<file path="src/rtl/multicycle_controller.sv">
// Multi-cycle sequencing controller for the processor datapath.
// Each instruction is stepped through fetch, decode, execute, memory and
// write-back states. One memory port serves both instruction fetch and
// data access, and the memory ready handshake stalls the sequence.
module multicycle_controller #(
  parameter logic [5:0] OPC_R   = 6'd0,
  parameter logic [5:0] OPC_LW  = 6'd1,
  parameter logic [5:0] OPC_SW  = 6'd2,
  parameter logic [5:0] OPC_BEQ = 6'd3
) (
  input  logic       clk,
  input  logic       rst,
  input  logic [5:0] opcode,
  input  logic [5:0] func,
  input  logic       mem_ready,
  output logic       PCWrite,
  output logic       PCWriteCond,
  output logic       PCSource,
  output logic       IorD,
  output logic       MemRead,
  output logic       MemWrite,
  output logic       IRWrite,
  output logic       RegDst,
  output logic       MemToReg,
  output logic       RegWrite,
  output logic       ALUSrcA,
  output logic [1:0] ALUSrcB,
  output logic [1:0] ALU_op,
  output logic       instr_done,
  output logic       illegal
);

  typedef enum logic [3:0] {
    S_FETCH,
    S_DECODE,
    S_EXEC_R,
    S_WB_R,
    S_ADDR,
    S_MEM_RD,
    S_WB_MEM,
    S_MEM_WR,
    S_BRANCH
  } state_t;

  state_t state_q, state_d;

  // State register; reset forces FETCH immediately, abandoning any instruction.
  always_ff @(posedge clk or posedge rst) begin
    // NOTE: sequential state uses non-blocking assignments so every flop
    // samples the pre-edge value, independent of block evaluation order.
    if (rst) state_q <= S_FETCH;
    else     state_q <= state_d;
  end

  // Next-state logic and Moore outputs decoded from the current state.
  always_comb begin
    // NOTE: every output and the next state get a default first; any path
    // that leaves one unassigned would otherwise infer a latch.
    state_d     = state_q;
    PCWrite     = 1'b0;
    PCWriteCond = 1'b0;
    PCSource    = 1'b0;
    IorD        = 1'b0;
    MemRead     = 1'b0;
    MemWrite    = 1'b0;
    IRWrite     = 1'b0;
    RegDst      = 1'b0;
    MemToReg    = 1'b0;
    RegWrite    = 1'b0;
    ALUSrcA     = 1'b0;
    ALUSrcB     = 2'b00;
    ALU_op      = 2'b00;
    instr_done  = 1'b0;
    illegal     = 1'b0;

    unique case (state_q)
      S_FETCH: begin
        // PC+4 is computed by the ALU while the instruction is read.
        MemRead = 1'b1;
        ALUSrcB = 2'b01;
        // IR and PC loads wait for the memory, and never happen while
        // reset is held even if memory reports ready.
        IRWrite = mem_ready & ~rst;
        PCWrite = mem_ready & ~rst;
        if (mem_ready) state_d = S_DECODE;
      end

      S_DECODE: begin
        // Branch target (PC + imm<<2) is computed speculatively into ALUOut.
        ALUSrcB = 2'b11;
        if (opcode == OPC_R && func <= 6'd3)        state_d = S_EXEC_R;
        else if (opcode == OPC_LW || opcode == OPC_SW) state_d = S_ADDR;
        else if (opcode == OPC_BEQ)                 state_d = S_BRANCH;
        else begin
          illegal = 1'b1;
          state_d = S_FETCH;
        end
      end

      S_EXEC_R: begin
        ALUSrcA = 1'b1;
        ALUSrcB = 2'b00;
        ALU_op  = func[1:0];
        state_d = S_WB_R;
      end

      S_WB_R: begin
        RegDst     = 1'b1;
        RegWrite   = 1'b1;
        instr_done = 1'b1;
        state_d    = S_FETCH;
      end

      S_ADDR: begin
        // Effective address = reg A + sign-extended immediate.
        ALUSrcA = 1'b1;
        ALUSrcB = 2'b10;
        if (opcode == OPC_LW)      state_d = S_MEM_RD;
        else if (opcode == OPC_SW) state_d = S_MEM_WR;
        else                       state_d = S_FETCH;
      end

      S_MEM_RD: begin
        MemRead = 1'b1;
        IorD    = 1'b1;
        if (mem_ready) state_d = S_WB_MEM;
      end

      S_WB_MEM: begin
        MemToReg   = 1'b1;
        RegWrite   = 1'b1;
        instr_done = 1'b1;
        state_d    = S_FETCH;
      end

      S_MEM_WR: begin
        MemWrite   = 1'b1;
        IorD       = 1'b1;
        instr_done = mem_ready;
        if (mem_ready) state_d = S_FETCH;
      end

      S_BRANCH: begin
        // Subtract to compare; the PC loads the target only on ALU zero.
        ALUSrcA     = 1'b1;
        ALUSrcB     = 2'b00;
        ALU_op      = 2'b01;
        PCWriteCond = 1'b1;
        PCSource    = 1'b1;
        instr_done  = 1'b1;
        state_d     = S_FETCH;
      end

      default: state_d = S_FETCH;
    endcase
  end

endmodule

</file>
<file path="config.mk">
export PLATFORM = ihp-sg13g2
export DESIGN_NAME = multicycle_controller
export DESIGN_NICKNAME = d
export VERILOG_FILES = /design/src/rtl/multicycle_controller.sv
export SDC_FILE = /design/constraint.sdc
export NUM_CORES = 1
export LEC_CHECK = 0
export ABC_CLOCK_PERIOD_IN_PS = 1900
export BUFFER_PORTS_ARGS = -buffer_cell sg13g2_buf_4
export CAP_MARGIN = 0
export CORE_AREA = 24 24 87 90
export DETAILED_ROUTE_END_ITERATION = 12
export DIE_AREA = 0 0 111 114
export PLACE_DENSITY_LB_ADDON = 0.25
export SKIP_LAST_GASP = 1
export SYNTH_ARGS = -nofsm -noshare
export SYNTH_HDL_FRONTEND = slang
export SYNTH_SLANG_ARGS = --single-unit
</file>
<file path="constraint.sdc">
create_clock -name clk -period 1.9 [get_ports clk]
set_input_delay 0.095 -clock clk [delete_from_list [all_inputs] [get_ports clk]]
set_output_delay 0.095 -clock clk [all_outputs]
set_load 0.02 [all_outputs]
</file>
==> impl_metrics.csv <==
group,metric,value,unit
timing,rsz0062_at_grt,"no",
pwr,peakVddDrop,1.46,mV
routing,drt-initial-drc-count,64,
worst_setup_path,slowest_stage,"nor3_1",
status,outcome,"finished, final reports clean",
logic_synthesis,seq_area_frac_synth,22.2,%
clock_tree,path_clk_slew,0.03,ns
timing,clock.fmax,853,MHz
clock_tree,cts-buffers-inserted,3,
global_routing,gr-total-overflow,0,
worst_setup_path,crit_path_end_kind,"primary output",
floorplan,die_height,114,um
routing,routed.top_layer,"Metal4",
pwr,clockPowerShare,8.6,%
worst_hold_path,min_path_type,"input port to register",
pwr,p_sw_share,41.0,%
clock_tree,worstSkewPairLatency,0.14,ns
timing,drv_fanout,0,
cells_and_area,syn_to_final_growth,47.8,%
routing,vias,580,
cells_and_area,n_fill_cell,266,
routing,wl_metal4,11,um
global_routing,grt_pass1_wl,4360,um
floorplan,die_area,0.0127,mm^2
logic_synthesis,syn_inst,72,
timing,fin_ws,0.728,ns
floorplan,die_width,111,um
clock_tree,htree_levels,1,
logic_synthesis,synth-compound-area-share,11.5,%
worst_setup_path,cp_top_family,"buffers and inverters",
worst_setup_path,start_kind,"register",
floorplan,io_pins,32,
pwr,power,613,uW
global_routing,antenna_found_initial,0,
timing,fin_skew,0.00355,ns
floorplan,design.core.area,0.00380,mm^2
routing,drcViolationCount,0,
worst_setup_path,crit_path_max_incr_delay,0.22,ns
cells_and_area,nNetsFinal,122,
logic_synthesis,yosys.area_share.simple,47.6,%
clock_tree,cts_hold_buf,0,
routing,wl_metal2,1460,um
clock_tree,cts_setup_buffers,0,
logic_synthesis,synth.top_cell.area_share,22.2,%
worst_setup_path,cp_max_fo,8,
pwr,leakage,0.163,uW
worst_setup_path,crit_chain,"buf_1, inv_1, nor3_1, or2_1, buf_4",
logic_synthesis,synth-seq-cells,4,
place,preCtsSetupSlack,0.874,ns
pwr,switchingPower,252,uW
pwr,p_int,361,uW
pwr,pwr-share-seq,26.3,%
timing,drv_slew,0,
cells_and_area,top_register,"state_q",
global_routing,grt_pass1_vias,647,
logic_synthesis,synth_comb_area_leader,"simple AND/OR/NAND/NOR gates",
logic_synthesis,synthTopCellsByArea,"dfrbpq_1 22%, nor2_1 8.2%, a21oi_1 5.1%",
routing,post_drt_wl_per_cell,26.8,um
floorplan,placementRows,16,
timing,relSlewSlack,91.0,%
logic_synthesis,synth_xor_area_share,4.93,%
logic_synthesis,ys_types,27,
logic_synthesis,yosys_warnings,1,
global_routing,grt_usage,3.23,%
timing,hold_viol_final,0,
logic_synthesis,syn_nets,87,
logic_synthesis,avgSynthCellArea,12.3,um^2
clock_tree,post_cts_resized,0,
logic_synthesis,synth_area,884,um^2
timing,period_needed,1.17,ns
worst_setup_path,critPathRequiredTime,1.80,ns
cells_and_area,register_area,196,um^2
place,dp_hpwl,2420,um
clock_tree,cts_root_buffer,"buf_2",
timing,tns,0,ns
cells_and_area,multiInputGateArea,566,um^2
worst_setup_path,crit_type,"register to primary output",
timing,setup_violations,0,
pwr,combPwrFrac,65.1,%
logic_synthesis,yosys.area.top_type,"dfrbpq_1",
cells_and_area,largest_reg_flops,4,
routing,drt_pass1_iterations,3,
floorplan,start_util,23.2,%
routing,vias_per_cell,5.52,
global_routing,grt_max_degree,9,
run,drv_cap,0,
floorplan,nWellTaps,0,
worst_setup_path,crit_buf_inv,3,
cells_and_area,final_core_util,34.4,%
routing,postRouteAntennaNets,0,
clock_tree,cts_tree,"done",
worst_setup_path,arrival,1.08,ns
place,place_congestion,0.523,
routing,routed_wl,2810,um
cells_and_area,drive_above_1_share,37.1,%
logic_synthesis,synth.area.mux_share,0,%
cells_and_area,reg_top3,"state_q: 4 flops",
clock_tree,cts_buffer_depth,2,
cells_and_area,antenna_cells,0,
timing,timing.final.crit_share,61.7,%
routing,wl_metal3,1340,um
clock_tree,clock-sinks,4,
place,io_buffers,31,
pwr,powerDensity,469,mW/mm^2
timing,worst_slew_pin_slew,0.226,ns
==> cell usage after synthesis (all sizes together) <==
master,count
a21oi,5
a22oi,1
and2,1
and3,1
and4,2
buf,5
dfrbpq,4
inv,7
nand2,4
nand2b,3
nand3,1
nor2,10
nor2b,2
nor3,5
nor4,5
o21ai,5
or2,6
or4,2
xnor2,1
xor2,2
==> worst reg2reg max path: cells and delay by family (launching register included) <==
kind | cells | stage delay [ns]
simple gates | 1 | 0.19
flops | 1 | 0.24
compound gates | 1 | 0.11
xor+xnor | 1 | 0.15
buf+inv | 1 | 0.17
==> metal layers <==
metal   vias up  track usage (%)
Metal1      315                -
Metal2      261             7.56
Metal3        4             5.60
Metal4        0                0
Metal5        -                0
==> placed cells by master (no fill, tap or decap) <==
cell type / count
a21oi_1: 5
a22oi_1: 1
and2_1: 1
and3_1: 1
and4_1: 2
buf_1: 4
buf_2: 3
buf_4: 31
dfrbpq_1: 4
inv_1: 7
nand2_1: 4
nand2b_1: 2
nand2b_2: 1
nand3_1: 1
nor2_1: 10
nor2b_1: 2
nor3_1: 5
nor4_1: 3
nor4_2: 2
o21ai_1: 5
or2_1: 5
or2_2: 1
or4_1: 1
or4_2: 1
xnor2_1: 1
xor2_1: 2
==> metrics by stage <==
stage                     instance area, um^2  std cells  hold slack [ns]
after floorplan                           884         72            0.189
after global placement                   1280        102            0.286
after detailed placement                 1280        102            0.287
after CTS                                1310        105            0.144
after global routing                     1310        105            0.134
final                                    1310        105            0.146
==> cell families after synthesis <==
kind of cell	after synthesis
AO/OA/AOI/OAI	11
XOR/XNOR	3
flip-flops	4
AND/OR/NAND/NOR	42
buffers and inverters	12
==> cell type report <==
| cell class | instances | share of cell area, % |
|---|---|---|
| Multi-Input combinational cell | 56 | 43.3 |
| Timing Repair Buffer | 35 | 36.7 |
| Inverter | 7 | 2.92 |
| Clock buffer | 3 | 2.08 |
| Sequential cell | 4 | 15.0 |
==> power by group through the flow <==
stage | Clock, uW | Sequential [uW] | Combinational (uW)
2_1_floorplan | 0 | 151 | 250
3_3_place_gp | 0 | 161 | 401
3_5_place_dp | 0 | 162 | 403
5_1_grt | 60.0 | 163 | 438
4_1_cts | 53.1 | 161 | 406
6_report | 53.0 | 161 | 399
==> path summary, 6_finish.rpt <==
| kind | start | endpoint | slack, ns | cells past startpoint |
|---|---|---|---|---|
| worst max register to register | state_q[2] | state_q[1] | 0.92 | 4 |
| min in group asynchronous | rst | state_q[2] | 0.24 | 2 |
| worst max-delay path | state_q[3] | instr_done | 0.73 | 5 |
| worst min-delay path | opcode[0] | state_q[3] | 0.15 | 2 |
| max in group asynchronous | rst | state_q[3] | 1.64 | 2 |
| worst min register to register | state_q[3] | state_q[2] | 0.44 | 2 |
(Power assumes the default switching activity.)
